`config.mk`:
```
export PLATFORM = asap7
export DESIGN_NAME = barrel_shifter_right_pipe
export DESIGN_NICKNAME = d
export VERILOG_FILES = /design/src/rtl/shifter_pkg.sv /design/src/rtl/barrel_shifter_right_row.sv /design/src/rtl/barrel_shifter_right_pipe.sv
export SDC_FILE = /design/constraint.sdc
export NUM_CORES = 1
export LEC_CHECK = 0
export CORE_MARGIN = 1.5
export CORE_UTILIZATION = 30
export CORNER = WC
export CTS_CLUSTER_DIAMETER = 20
export DETAILED_ROUTE_END_ITERATION = 8
export DONT_BUFFER_PORTS = 1
export MAX_ROUTING_LAYER = M5
export SYNTH_ARGS = -nofsm -noshare
export SYNTH_HDL_FRONTEND = slang
export SYNTH_SLANG_ARGS = --single-unit
```
`constraint.sdc`:
```
# times in ps, capacitances in fF
create_clock -name clk -period 750 [get_ports clk]
set_input_delay 75 -clock clk [delete_from_list [all_inputs] [get_ports clk]]
set_output_delay 75 -clock clk [all_outputs]
set_load 0.5 [all_outputs]
```
`src/rtl/shifter_pkg.sv`:
```
// Shared types and elaboration-time sanity checks for the right barrel
// shifter pipeline.
`ifndef SHIFTER_PKG_SV
`define SHIFTER_PKG_SV

package shifter_pkg;

  typedef enum logic {
    SHIFT_LOGICAL = 1'b0,
    SHIFT_ARITH   = 1'b1
  } shift_mode_e;

  // Largest shamt width whose maximum shift (2**depth-1) still fits in width-1.
  function automatic int unsigned max_depth(input int unsigned width);
    return $clog2(width + 1) - 1;
  endfunction

  function automatic bit depth_fits(input int unsigned width, input int unsigned depth);
    return (width >= 2) && (depth >= 1) && (depth <= max_depth(width));
  endfunction

endpackage

`define SHIFTER_STATIC_ASSERT(cond, msg) \
  if (!(cond)) begin : g_static_assert \
    $error(msg); \
  end

`endif

```
`src/rtl/barrel_shifter_right_row.sv`:
```
// One combinational row of the right barrel shifter: optional fixed shift by
// SHIFT with fill, accumulating the shifted-out bits into sticky.
module barrel_shifter_right_row #(
  parameter int unsigned WIDTH = 16,
  parameter int unsigned SHIFT = 1
) (
  input  logic [WIDTH-1:0] data_i,
  input  logic             sticky_i,
  input  logic             ctrl_i,
  input  logic             fill_i,
  output logic [WIDTH-1:0] data_o,
  output logic             sticky_o
);

  always_comb begin
    data_o   = data_i;
    sticky_o = sticky_i;
    if (ctrl_i) begin
      data_o   = {{SHIFT{fill_i}}, data_i[WIDTH-1:SHIFT]};
      sticky_o = sticky_i | (|data_i[SHIFT-1:0]);
    end
  end

endmodule

```
`src/rtl/barrel_shifter_right_pipe.sv`:
```
// Pipelined right barrel shifter: one registered row per shift-amount bit,
// logical/arithmetic fill, sticky OR of shifted-out bits, valid/ready flow.
module barrel_shifter_right_pipe
  import shifter_pkg::*;
#(
  parameter int unsigned WIDTH = 16,
  parameter int unsigned DEPTH = 4
) (
  input  logic             clk,
  input  logic             rst_n,
  input  logic             in_valid,
  output logic             in_ready,
  input  logic [WIDTH-1:0] in_data,
  input  logic [DEPTH-1:0] in_shamt,
  input  logic             in_arith,
  output logic             out_valid,
  input  logic             out_ready,
  output logic [WIDTH-1:0] out_data,
  output logic             out_sticky
);

  `SHIFTER_STATIC_ASSERT(depth_fits(WIDTH, DEPTH), "barrel_shifter_right_pipe: 2**DEPTH-1 must not exceed WIDTH-1")

  typedef struct packed {
    logic             valid;
    logic [WIDTH-1:0] data;
    logic             sticky;
    logic [DEPTH-1:0] shamt;
    shift_mode_e      mode;
  } stage_t;

  stage_t           stage_q    [DEPTH];
  stage_t           stage_d    [DEPTH];
  stage_t           row_in     [DEPTH];
  logic [WIDTH-1:0] row_data   [DEPTH];
  logic             row_sticky [DEPTH];
  logic             en         [DEPTH+1];

  assign en[DEPTH] = out_ready;

  for (genvar k = 0; k < DEPTH; k++) begin : g_stage
    if (k == 0) begin : g_src
      assign row_in[k] = '{valid: in_valid, data: in_data, sticky: 1'b0,
                           shamt: in_shamt, mode: shift_mode_e'(in_arith)};
    end else begin : g_src
      assign row_in[k] = stage_q[k-1];
    end

    // A stage loads whenever it is empty or its successor is loading, so
    // bubbles collapse and backpressure ripples combinationally to in_ready.
    assign en[k] = ~stage_q[k].valid | en[k+1];

    barrel_shifter_right_row #(
      .WIDTH(WIDTH),
      .SHIFT(2 ** k)
    ) u_row (
      .data_i  (row_in[k].data),
      .sticky_i(row_in[k].sticky),
      .ctrl_i  (row_in[k].shamt[k]),
      .fill_i  ((row_in[k].mode == SHIFT_ARITH) & row_in[k].data[WIDTH-1]),
      .data_o  (row_data[k]),
      .sticky_o(row_sticky[k])
    );

    assign stage_d[k] = '{valid: row_in[k].valid, data: row_data[k], sticky: row_sticky[k],
                          shamt: row_in[k].shamt, mode: row_in[k].mode};

    // Payload only moves with a valid beat, so idle inputs never disturb it.
    always_ff @(posedge clk or negedge rst_n) begin
      if (!rst_n) begin
        stage_q[k] <= '0;
      end else if (en[k]) begin
        if (row_in[k].valid) begin
          stage_q[k] <= stage_d[k];
        end else begin
          stage_q[k].valid <= 1'b0;
        end
      end
    end
  end

  assign in_ready   = en[0];
  assign out_valid  = stage_q[DEPTH-1].valid;
  assign out_data   = stage_q[DEPTH-1].data;
  assign out_sticky = stage_q[DEPTH-1].sticky;

endmodule

```
==> results of run 1 <==
kinds of logic after synthesis:
group | count (synthesis) | synth area share, %
compound gates | 180 | 30.35
simple gates | 88 | 12.66
buf+inv | 85 | 8.349
flops | 81 | 48.57
other cells | 1 | 0.06919
final cells by class:
| type | count | area, µm² |
|---|---|---|
| Clock inverter | 2 | 0.1895 |
| Multi-Input combinational cell | 268 | 27.19 |
| Clock buffer | 14 | 1.779 |
| Inverter | 54 | 2.362 |
| Tie cell | 81 | 3.543 |
| Sequential cell | 81 | 30.71 |
| Tap cell | 106 | 3.091 |
| Fill cell | 934 | 137.0 |
| Timing Repair Buffer | 15 | 1.196 |
metrics by stage:
| step | total power, mW | cells | hold WS, ps |
|---|---|---|---|
| 3_3_place_gp | 0.2771 | 593 | 49.87 |
| 3_5_place_dp | 0.2792 | 593 | 50.13 |
| 6_report | 0.3472 | 621 | 6.849 |
| 5_1_grt | 0.3620 | 621 | 1.325 |
| 2_1_floorplan | 0.2685 | 515 | 46.75 |
| 4_1_cts | 0.3488 | 612 | 0.05773 |
Yosys cell counts:
library cell,number,share of area [%]
OR4x1,1,0.16
AND4x1,5,0.81
BUFx2,22,2.5
AOI21x1,9,1.7
OA21x2,26,4.2
NOR3x1,1,0.25
BUFx12f,2,0.83
DFFASRHQNx1,81,49
AO22x2,1,0.23
OR2x2,1,0.14
INVx1,54,3.7
OA211x2,16,3.0
NAND2x2,2,0.46
BUFx6f,3,0.69
NAND2x1,36,5.0
AOI22x1,23,5.3
BUFx3,4,0.55
OR5x1,1,0.18
AND3x1,10,1.4
OR3x1,4,0.55
AO21x2,4,0.65
OAI21x1,30,5.5
AND2x2,27,3.7
AO21x1,71,9.8
TIEHIx1,1,0.069
final timing paths:
| check | from | to | slack [ps] | depth (start not counted) |
|---|---|---|---|---|
| max in group asynchronous | rst_n | row_in[32] | 661 | 2 |
| min in group asynchronous | rst_n | out_data[2] | 16 | 2 |
| worst max-delay path | row_in[45] | row_in[38] | 234 | 4 |
| worst min register to register | out_data[14] | out_data[14] | 84 | 1 |
| worst min-delay path | in_shamt[0] | row_in[53] | 7 | 2 |
| worst max register to register | row_in[45] | row_in[38] | 234 | 4 |
routing by layer:
layer / part of all wire [%] / global-route usage [%] / vias up
M5: 1.3 / 0.8967 / 0
M4: 7.9 / 2.199 / 13
M1: - / - / 1541
M2: 44 / 10.94 / 2268
M3: 46 / 8.442 / 139
M6: 0 / - / 0
M7: 0 / - / -
flip-flops by register name (all words and copies together) (netlist names):
name and count:
out_sticky 1, out_data 16, row_in 63, out_valid 1
power breakdown:
| part | internal (mW) | switching, mW | leakage (nW) | total [mW] |
|---|---|---|---|---|
| Sequential | 0.135 | 0.0255 | 203 | 0.161 |
| Clock | 0.0357 | 0.0334 | 35.0 | 0.0691 |
| Combinational | 0.0586 | 0.0581 | 333 | 0.117 |
| Total | 0.230 | 0.117 | 570 | 0.347 |
==> results by stage, run 1 <==
Route:
- The post-route DRC violation count is 0.
- The number of nets with antenna violations after routing is 0.
- The wire length on M3 is 522 µm.
- The number of vias in the routed layout is 3,961.
- The routed design uses 89 µm of M4 wire.
- After detailed routing, the average wire length per cell comes to 1.813 µm.
- The number of iterations in the first detailed-routing pass is 4.
- The via-per-instance ratio is 6.378.
- In this run, the number of DRC markers left after iteration 0 of detailed routing was 187.
- After detailed routing, the wire length on M2 is 499 µm.
- After detailed routing, the total wire length is 1126 µm.

Logic synthesis:
- The post-synthesis instance total is 435.
- For this run, the number of Yosys warnings is 1.
- The synthesized flop and latch total is 81.
- The netlist uses 25 different library cells.
- After synthesis the cells add up to 63.22 µm².
- For this run, the register share of the synthesized area comes to 48.57%.
- The per-instance average area after synthesis is 0.1453 µm².

Placed design:
- The area after detailed placement is 67.11 µm².
- Detailed placement finished with a half-perimeter wire length of 849.9 µm.
- Buffers placed on the I/O ports in this run total 0.
- The worst slack after detailed placement is 243.0 ps.
- Routability-driven placement finished with a final weighted congestion of 0.5628.

CTS:
- The TritonCTS clock tree is built.
- The CTS buffer count is 9.
- After clock tree synthesis, the clock-pin slew on the worst setup and hold paths is 38 ps.
- For the worst-skew pair, the clock arrives at the later sink with an insertion delay of 94 ps.
- The number of clock sinks is 81.
- After clock tree synthesis, the flow added hold-fix buffers numbering 3.
- The clock passes through at most 2 buffers.
- The number of levels in the clock H-tree is 3.
- In this run the clock root is driven by a BUFx4.
- The post-CTS setup repair buffer count is 0.

STA:
- Setup repair after global routing left no endpoint under its margin.
- The achievable clock frequency is 1939 MHz.
- The final number of hold-violating endpoints is 0.
- The final max-slew violation count is 0.
- Across the routed clock network, the largest skew measured is 7.138 ps.
- The final-report setup violation count is 0.
- The slew of the pin with the lowest slew margin is 254.0 ps.
- For the finished layout, the period the worst path requires is 515.8 ps.
- The minimum setup slack in the final design is 234.2 ps.
- The aggregate negative setup slack is 0 ps.
- Dividing the final minimum period by the clock period gives 68.78%.
- The relative slew slack is 20.62%.

Critical path:
- Together, buffers and inverters on the worst path number 1.
- STA classifies the critical path endpoint as a flop.
- The critical path is of the reg2reg type.
- The dominant delay contributor by cell family on the critical path is simple AND/OR/NAND/NOR gates.
- Data on the critical path is required at its endpoint by 834 ps.
- The slowest stage of the critical path is the OR4x1 cell.
- The signal on the critical path passes through OR4x1 -> NAND2x1 -> BUFx2 -> OAI21x1.
- STA puts the critical path data arrival time at 600 ps.
- The nature of the critical path startpoint is a flop.
- On the worst path, the slowest cell contributes a delay of 146 ps.
- Along the worst path, the maximum fanout reaches 22.

Die:
- The effective utilization at floorplan is 30.53%.
- 44 I/O pins were placed.
- The core footprint is 207.1 µm².
- The floorplan has 53 rows.
- The die covers 306.8 µm².
- The chip width is 17.52 µm.
- The floorplan step set the die height to 17.52 µm.

Global route:
- For this run the aggregate overflow at the end of global routing stands at 0.
- The number of global-route vias before repair is 3,770.
- The total global routing track utilization is 5.944%.
- Entering global routing, the biggest net connects 82 pins.
- The global-route wire length before repair is 1853 µm.

Pwr:
- Summed over all cells, the static leakage comes to 570.3 nW.
- The power density relative to cell area is 4955 nW/µm².
- The peak ir drop on the vdd network is 0.001359 V.

Final layout:
- For this run, the share of the core covered by cells in the final layout is 33.83%.
- In the final design database the tool counted 535 nets.
- The count of inserted antenna diode cells is 0.
- Cells with a size suffix above 1 make up 20.97% of the layout.
- The library cells used most frequently in the layout, excluding fill and tap cells, are DFFASRHQNx1 (81), TIEHIx1 (81), AO21x1 (71).
- The area growth from synthesis to layout is 10.82%.
- The finished layout cell area is 70.06 µm².

Hold path:
- The min-delay analysis places its worst path in the category in2reg.

Run:
- Max-cap violations in this run came to 0.

Run status:
- The run finished with clean final reports.
Note: power is estimated with default switching activity, not from simulation.
==> run 2, diff against run 1 <==
==> constraint.sdc (replaced) <==
# times in ps, capacitances in fF
create_clock -name clk -period 484 [get_ports clk]
set_input_delay 48.4 -clock clk [delete_from_list [all_inputs] [get_ports clk]]
set_output_delay 48.4 -clock clk [all_outputs]
set_load 0.5 [all_outputs]
==> results by stage, run 2 (synthesized netlist as in run 1, its figures left out) <==
Run status:
- The flow ran to the end, and the final reports show no timing, DRC or antenna violations.

Critical path:
- The worst setup path is captured at a primary output.
- The nature of the critical path startpoint is a flop.
- Along the worst path, the maximum fanout reaches 23.
- The start-to-end type of the worst setup path is reg2out.
- The number of cells on the worst reg-to-reg path is 4.
- For the worst setup path, the data required time is 436 ps.
- Data on the critical path arrives at its endpoint at 399 ps.

Pwr:
- Dividing total power by cell area gives a power density of 7274 nW/µm².
- The leakage component of the power is 595.9 nW.
- The peak ir drop on the vdd network is 0.001974 V.
- The total chip power is 0.5232 mW.

Run:
- The tool flagged a number of max-cap violations equal to 0.

STA:
- The worst pin sits at a relative slew slack of 42.98%.
- The worst-case clock skew is 5.733 ps.
- The final number of hold-violating endpoints is 0.
- Setup repair after global routing left no endpoint under its margin.
- The final max-slew violation count came to 0.
- Static timing analysis puts the maximum clock frequency at 2234 MHz.
- The final-report setup violation count is 0.
- For the finished layout, the period the worst path requires is 447.5 ps.
- In the final timing run, aggregate negative setup slack is 0 ps.
- The final critical-path share of the clock period is 92.47%.
- At the pin with the least slew margin, the transition time is 182.5 ps.

Final layout:
- In the layout the commonest cells are DFFASRHQNx1 (81), TIEHIx1 (81), AO21x1 (71).
- Relative to the synthesized area, the layout overhead comes to 13.79%.
- For this run, the post-layout net count is 567.
- The final cell count without fillers is 649.
- The register with the most flip-flops in the layout has 63 of them.
- For this run, the share of the core covered by cells in the final layout is 34.74%.
- The share of final-layout standard cells stronger than drive strength 1 is 25.05%.
- The count of inserted antenna diode cells is 0.

CTS:
- The CTS buffer count is 9.
- The number of clock sinks is 81.
- The cell sitting at the root of the clock tree is a BUFx4.
- The H-tree was split into 3 levels.
- After clock tree synthesis, the clock-pin slew on the worst setup and hold paths is 33 ps.
- At the later pin of the worst-skew pair, clock insertion delay measures 90 ps.
- The post-CTS setup repair buffer count is 0.
- The TritonCTS clock tree is built.
- In this run, post-CTS hold repair placed 32 buffers.
- The worst-case clock buffer depth is 2.

Route:
- The post-route DRC violation count is 0.
- The sum of routed wire segments on M2 is 502 µm.
- The M4 routed wirelength is 80 µm.
- Dividing the detail-routed wire length by the instance count gives 1.718 µm.
- The via-per-instance ratio is 6.193.
- The number of vias in the routed layout is 4,019.
- The total detailed-routing wirelength is 1115 µm.
- The number of iterations in the first detailed-routing pass is 2.
- The wire length on M3 is 520 µm.
- The count of routing violations after the opening detailed-route iteration is 106.
- The number of nets with antenna violations after routing is 0.

Hold path:
- The instance count along the most critical hold path is 3.
- The tightest min-delay check is of the in2reg type.

Global route:
- The first global-routing pass estimated 1812 µm of wire.
- After global routing the overflow that remains totals 0.
- The number of global-route vias before repair is 3,643.
- Entering global routing, the biggest net connects 82 pins.
- In the global route stage, overall resource usage came out at 5.838%.

Die:
- The core footprint is 207.1 µm².
- The chip width is 17.52 µm.
- Once the floorplan was initialized, standard cells occupied 30.53% of the core.
- The die covers 306.8 µm².
- The die height is 17.52 µm.
- The initialized floorplan defines 53 standard-cell rows.
- Pin placement for this block handled 44 I/O pins.

Placed design:
- At the end of routability-driven placement, the weighted congestion stood at 0.5764.
- The number of placed instances with taps included is 604.
- The estimated wirelength of the detail-placed design is 841 µm.
- The count of buffers from port buffering is 0.
[run 2: cell count changes in the layout (fill, tap and decap cells not counted)]
| cell | before | now |
|---|---|---|
| BUFx10 | 3 | 2 |
| BUFx2 | 15 | 43 |
| BUFx3 | 0 | 3 |
| BUFx6f | 0 | 1 |
| BUFx8 | 2 | 1 |
| INVx4 | 1 | 0 |
| INVx5 | 1 | 0 |
[run 2: per-stage QoR]
stage | hold slack, ps | cell area, µm² | setup WS (ps)
after floorplan | 20.15 | 66.72 | 124.6
after CTS | 0.2379 | 71.86 | 33.83
after detailed placement | 22.96 | 68.03 | 91.85
final | 4.282 | 71.94 | 36.45
after global placement | 22.93 | 68.03 | 96.99
after global routing | 0.4072 | 71.94 | 19.40
[run 2: path summary, 6_finish.rpt]
path	start	to	slack, ps
worst min register to register	out_data[12]	out_data[12]	83
max in group asynchronous	rst_n	row_in[64]	400
min in group asynchronous	rst_n	out_data[7]	17
worst max-delay path	row_in[22]	in_ready	36
worst max register to register	row_in[22]	row_in[51]	86
worst min-delay path	out_ready	row_in[20]	4
[run 2: power breakdown]
group / internal [mW] / switching [mW] / leakage (nW)
Combinational: 0.0949 / 0.0939 / 369
Sequential: 0.210 / 0.0364 / 203
Clock: 0.0413 / 0.0464 / 24.3
[run 2: metal layers]
metal / part of all wire (%) / global-route usage, %
M7: 0 / -
M6: 0 / -
M5: 1.1 / 0.8044
M4: 7.2 / 1.637
M3: 47 / 8.422
M2: 45 / 11.14
[run 2: critical path, stage by stage (launching register included)]
cell         delay [ps]
DFFASRHQNx1         126
OR5x1                98
BUFx3                76
[run 2: final cells by class]
cell class	instances	area [µm²]
fill	956	135.2
sequential	81	30.71
multi-input combinational	268	27.19
timing repair buffer	47	3.645
tie	81	3.543
tap	106	3.091
inverter	54	2.362
clock buffer	12	1.400
==> run 3, diff against run 2 <==
--- a/config.mk
+++ b/config.mk
@@ -5,6 +5,7 @@
 export SDC_FILE = /design/constraint.sdc
 export NUM_CORES = 1
 export LEC_CHECK = 0
+export ABC_AREA = 1
 export CORE_MARGIN = 1.5
 export CORE_UTILIZATION = 30
 export CORNER = WC
==> results by stage, run 3 <==
CTS:
- The number of setup buffers added after CTS is 0.
- The clock slew seen by the registers of the worst setup and hold paths is 39 ps.
- Counting along the longest clock path gives a buffer depth of 2.
- For the worst-skew pair, the clock arrives at the later sink with an insertion delay of 95 ps.
- The library cell used as clock root buffer is BUFx4.
- The number of clock buffers added by TritonCTS is 9.
- In this run, post-CTS hold repair placed 38 buffers.
- TritonCTS built the clock tree.
- The number of clock sinks is 81.
- In this run the number of H-tree levels came out at 3.

Final layout:
- The area added between synthesis and finish is 14.96%.
- Once layout is complete, the cells apart from fillers number 709.
- The fill cell instance count of the final layout is 1,036.
- The net count of the finished layout is 621.
- The register with the most flip-flops in the layout has 63 of them.
- In the layout the commonest cells are NOR2x1 (83), AO21x1 (82), DFFASRHQNx1 (81), TIEHIx1 (81), INVx1 (59).
- With fillers left out, the area of the finished cells amounts to 75.51 µm².
- The count of inserted antenna diode cells is 0.
- The post-route netlist has 22.13% of its cells at a drive strength greater than 1.
- The library cell used most frequently in the layout, excluding fill and tap cells, is NOR2x1.
- Cells fill 35.13% of the core in the end.

STA:
- The slew of the pin with the lowest slew margin is 220.7 ps.
- The clock arrives with 6.998 ps of skew.
- The final number of hold-violating endpoints is 0.
- Derived from the worst setup path, the maximum achievable clock frequency is 2185 MHz.
- The final max-slew violation count was 0.
- Setup repair after global routing left no endpoint under its margin.
- The clock period minus final worst setup slack is 457.6 ps.
- The aggregate negative setup slack is 0 ps.
- The final critical path takes up 94.55% of the cycle.
- Setup violations remaining at the end of the flow were counted as 0.
- Measured against its own limit, the worst slew margin works out to 31.04%.
- The minimum setup slack in the final design is 26.36 ps.
- Hold timing on the final database bottoms out at a slack of 4.223 ps.

Critical path:
- STA classifies the critical path endpoint as a flop.
- The start-to-end type of the worst setup path is reg2reg.
- The largest single stage delay on the critical path is 121 ps.
- Among all stages on the critical path, the largest delay is contributed by DFFASRHQNx1.
- Data on the critical path is required at its endpoint by 550 ps.
- Along the worst path, the maximum fanout reaches 16.
- At the worst endpoint, the arrival time is 524 ps.
- The buffering stage count on the worst path with inverters included is 4.
- The kind of cell with the highest combined delay along the critical path is buffers and inverters.
- The worst setup path is launched from a flop.
- The critical path goes through INVx2 -> NAND3x2 -> OAI21x1 -> BUFx6f -> NOR2x1 -> BUFx2 -> NOR2x1 -> BUFx2.

Die:
- For this design the top-level I/O count stands at 44.
- The die is 17.80 µm tall.
- Row generation in the floorplan step produced 54 rows.
- The die is 17.80 µm wide.
- The full die area is 316.7 µm².
- In this run the standard cell core region covers 214.9 µm².
- Once the floorplan was initialized, standard cells occupied 30.56% of the core.

Logic synthesis:
- The Yosys warning count is 1.
- In this run the biggest area consumer among cell types represents 46.75% of the synthesized area.
- The proportion of register bits with asynchronous set or reset after synthesis is 100.0%.
- Counting distinct cell types in the post-synthesis netlist gives 26.
- After synthesis, the mean cell area works out to 0.1380 µm².
- For this run, the leading register cell type out of synthesis is DFFASRHQNx1.
- The share of synthesized area occupied by flip-flops and latches is 46.75%.
- NOR2x1 is the most common cell in the netlist.
- Synthesis produced a netlist whose cell count is 476.
- The synthesized design contains 81 register bits.
- By area the synthesized netlist is led by DFFASRHQNx1 (47%), NOR2x1 (11%), AO21x1 (11%).
- Of all cell types, the one taking the most synthesized area is DFFASRHQNx1.
- The combined area of all synthesized cells is 65.68 µm².
- In the synthesized netlist, the cells that appear most often are NOR2x1 (83), AO21x1 (82), DFFASRHQNx1 (81).

Route:
- Using the TritonRoute via totals, the vias-per-cell ratio works out to 5.670.
- Once detail routing completed, the nets flagged for antenna violations numbered 0.
- The total detailed-routing wirelength is 1093 µm.
- The average wire length per cell after detail routing is 1.542 µm.
- The count of routing violations after the opening detailed-route iteration is 77.
- The pre-antenna-repair detailed-routing pass consisted of 3 iterations.
- For this run, design rule violations remaining after detail routing come to 0.
- The routed layout has 4,020 vias.

Global route:
- Global routing finished with a remaining overflow of 0.
- The global-route wire length before repair is 1863 µm.
- Entering global routing, the biggest net connects 61 pins.
- The total global routing track utilization is 5.750%.
- The number of global-route vias before repair is 3,818.

Pwr:
- The peak ir drop on the vdd network is 0.002169 V.
- Power spread over the standard cell area amounts to 8043 nW/µm².
- Power comes to 0.6073 mW.
- Summed over all cells, the static leakage comes to 636.0 nW.

Placed design:
- Once placement finished, the instance area stood at 70.51 µm².
- The worst slack after detailed placement is 73.91 ps.
- The count of buffers from port buffering is 0.
- The number of placed instances with taps included is 648.
- The routability congestion estimate is 0.5817.
- The estimated wirelength of the detail-placed design is 807.7 µm.

Hold path:
- The worst hold path class is in2reg.

Run status:
- The run finished with clean final reports.

Run:
- The count of maximum capacitance violations is 0.
-- run 3: cell types whose count changed in the layout (fill, tap and decap cells not counted), moves of 14 or more --
cell,previous run,this run
AND2x2,27,41
AOI21x1,9,23
AOI22x1,23,7
NAND2x1,36,21
NOR2x1,0,83
OA211x2,16,0
OA21x2,26,7
-- run 3: cell families after synthesis --
| kind of cell | synth area share, % |
|---|---|
| AOI/OAI and AO/OA | 22.49 |
| buffers and inverters | 8.235 |
| DFF | 46.75 |
| other | 0.06659 |
| and+or+nand+nor | 22.46 |
-- run 3: area by class of cell --
type / instances / area (µm²) / share of cell area, %
Tie cell: 81 / 3.543 / 4.692
Tap cell: 108 / 3.149 / 4.171
Clock buffer: 10 / 1.123 / 1.487
Sequential cell: 81 / 30.71 / 40.66
Clock inverter: 6 / 0.4957 / 0.6565
Timing Repair Buffer: 54 / 4.214 / 5.580
Inverter: 62 / 2.756 / 3.649
Multi-Input combinational cell: 307 / 29.52 / 39.10
-- run 3: power breakdown --
group          leakage (nW)  internal, mW  switching (mW)
sequential              197         0.224          0.0433
combinational           412         0.116           0.131
clock                  26.9        0.0376          0.0547
-- run 3: final timing paths --
kind	from	to	slack [ps]	cells after the start
min	in_data[2]	row_in[53]	4	4
max in group asynchronous	rst_n	out_data[3]	339	4
max	row_in[45]	row_in[48]	26	8
max reg2reg	row_in[45]	row_in[48]	26	8
min reg2reg	out_data[13]	out_data[13]	81	1
min in group asynchronous	rst_n	row_in[6]	8	3
-- run 3: routing by layer --
| metal | GRT usage, % | wire (µm) | vias up |
|---|---|---|---|
| M4 | 1.851 | 80 | 20 |
| M5 | 0.9163 | 15 | 0 |
| M1 | - | - | 1661 |
| M6 | - | 0 | 0 |
| M2 | 10.55 | 484 | 2216 |
| M7 | - | 0 | - |
| M3 | 8.351 | 512 | 123 |
-- run 3: worst register-to-register path: stages, from the launching register on --
cell and delay (ps):
DFFASRHQNx1 121, INVx2 39, NAND3x2 34, OAI21x1 73
BUFx6f 68, NOR2x1 24, BUFx2 31, NOR2x1 13
BUFx2 27
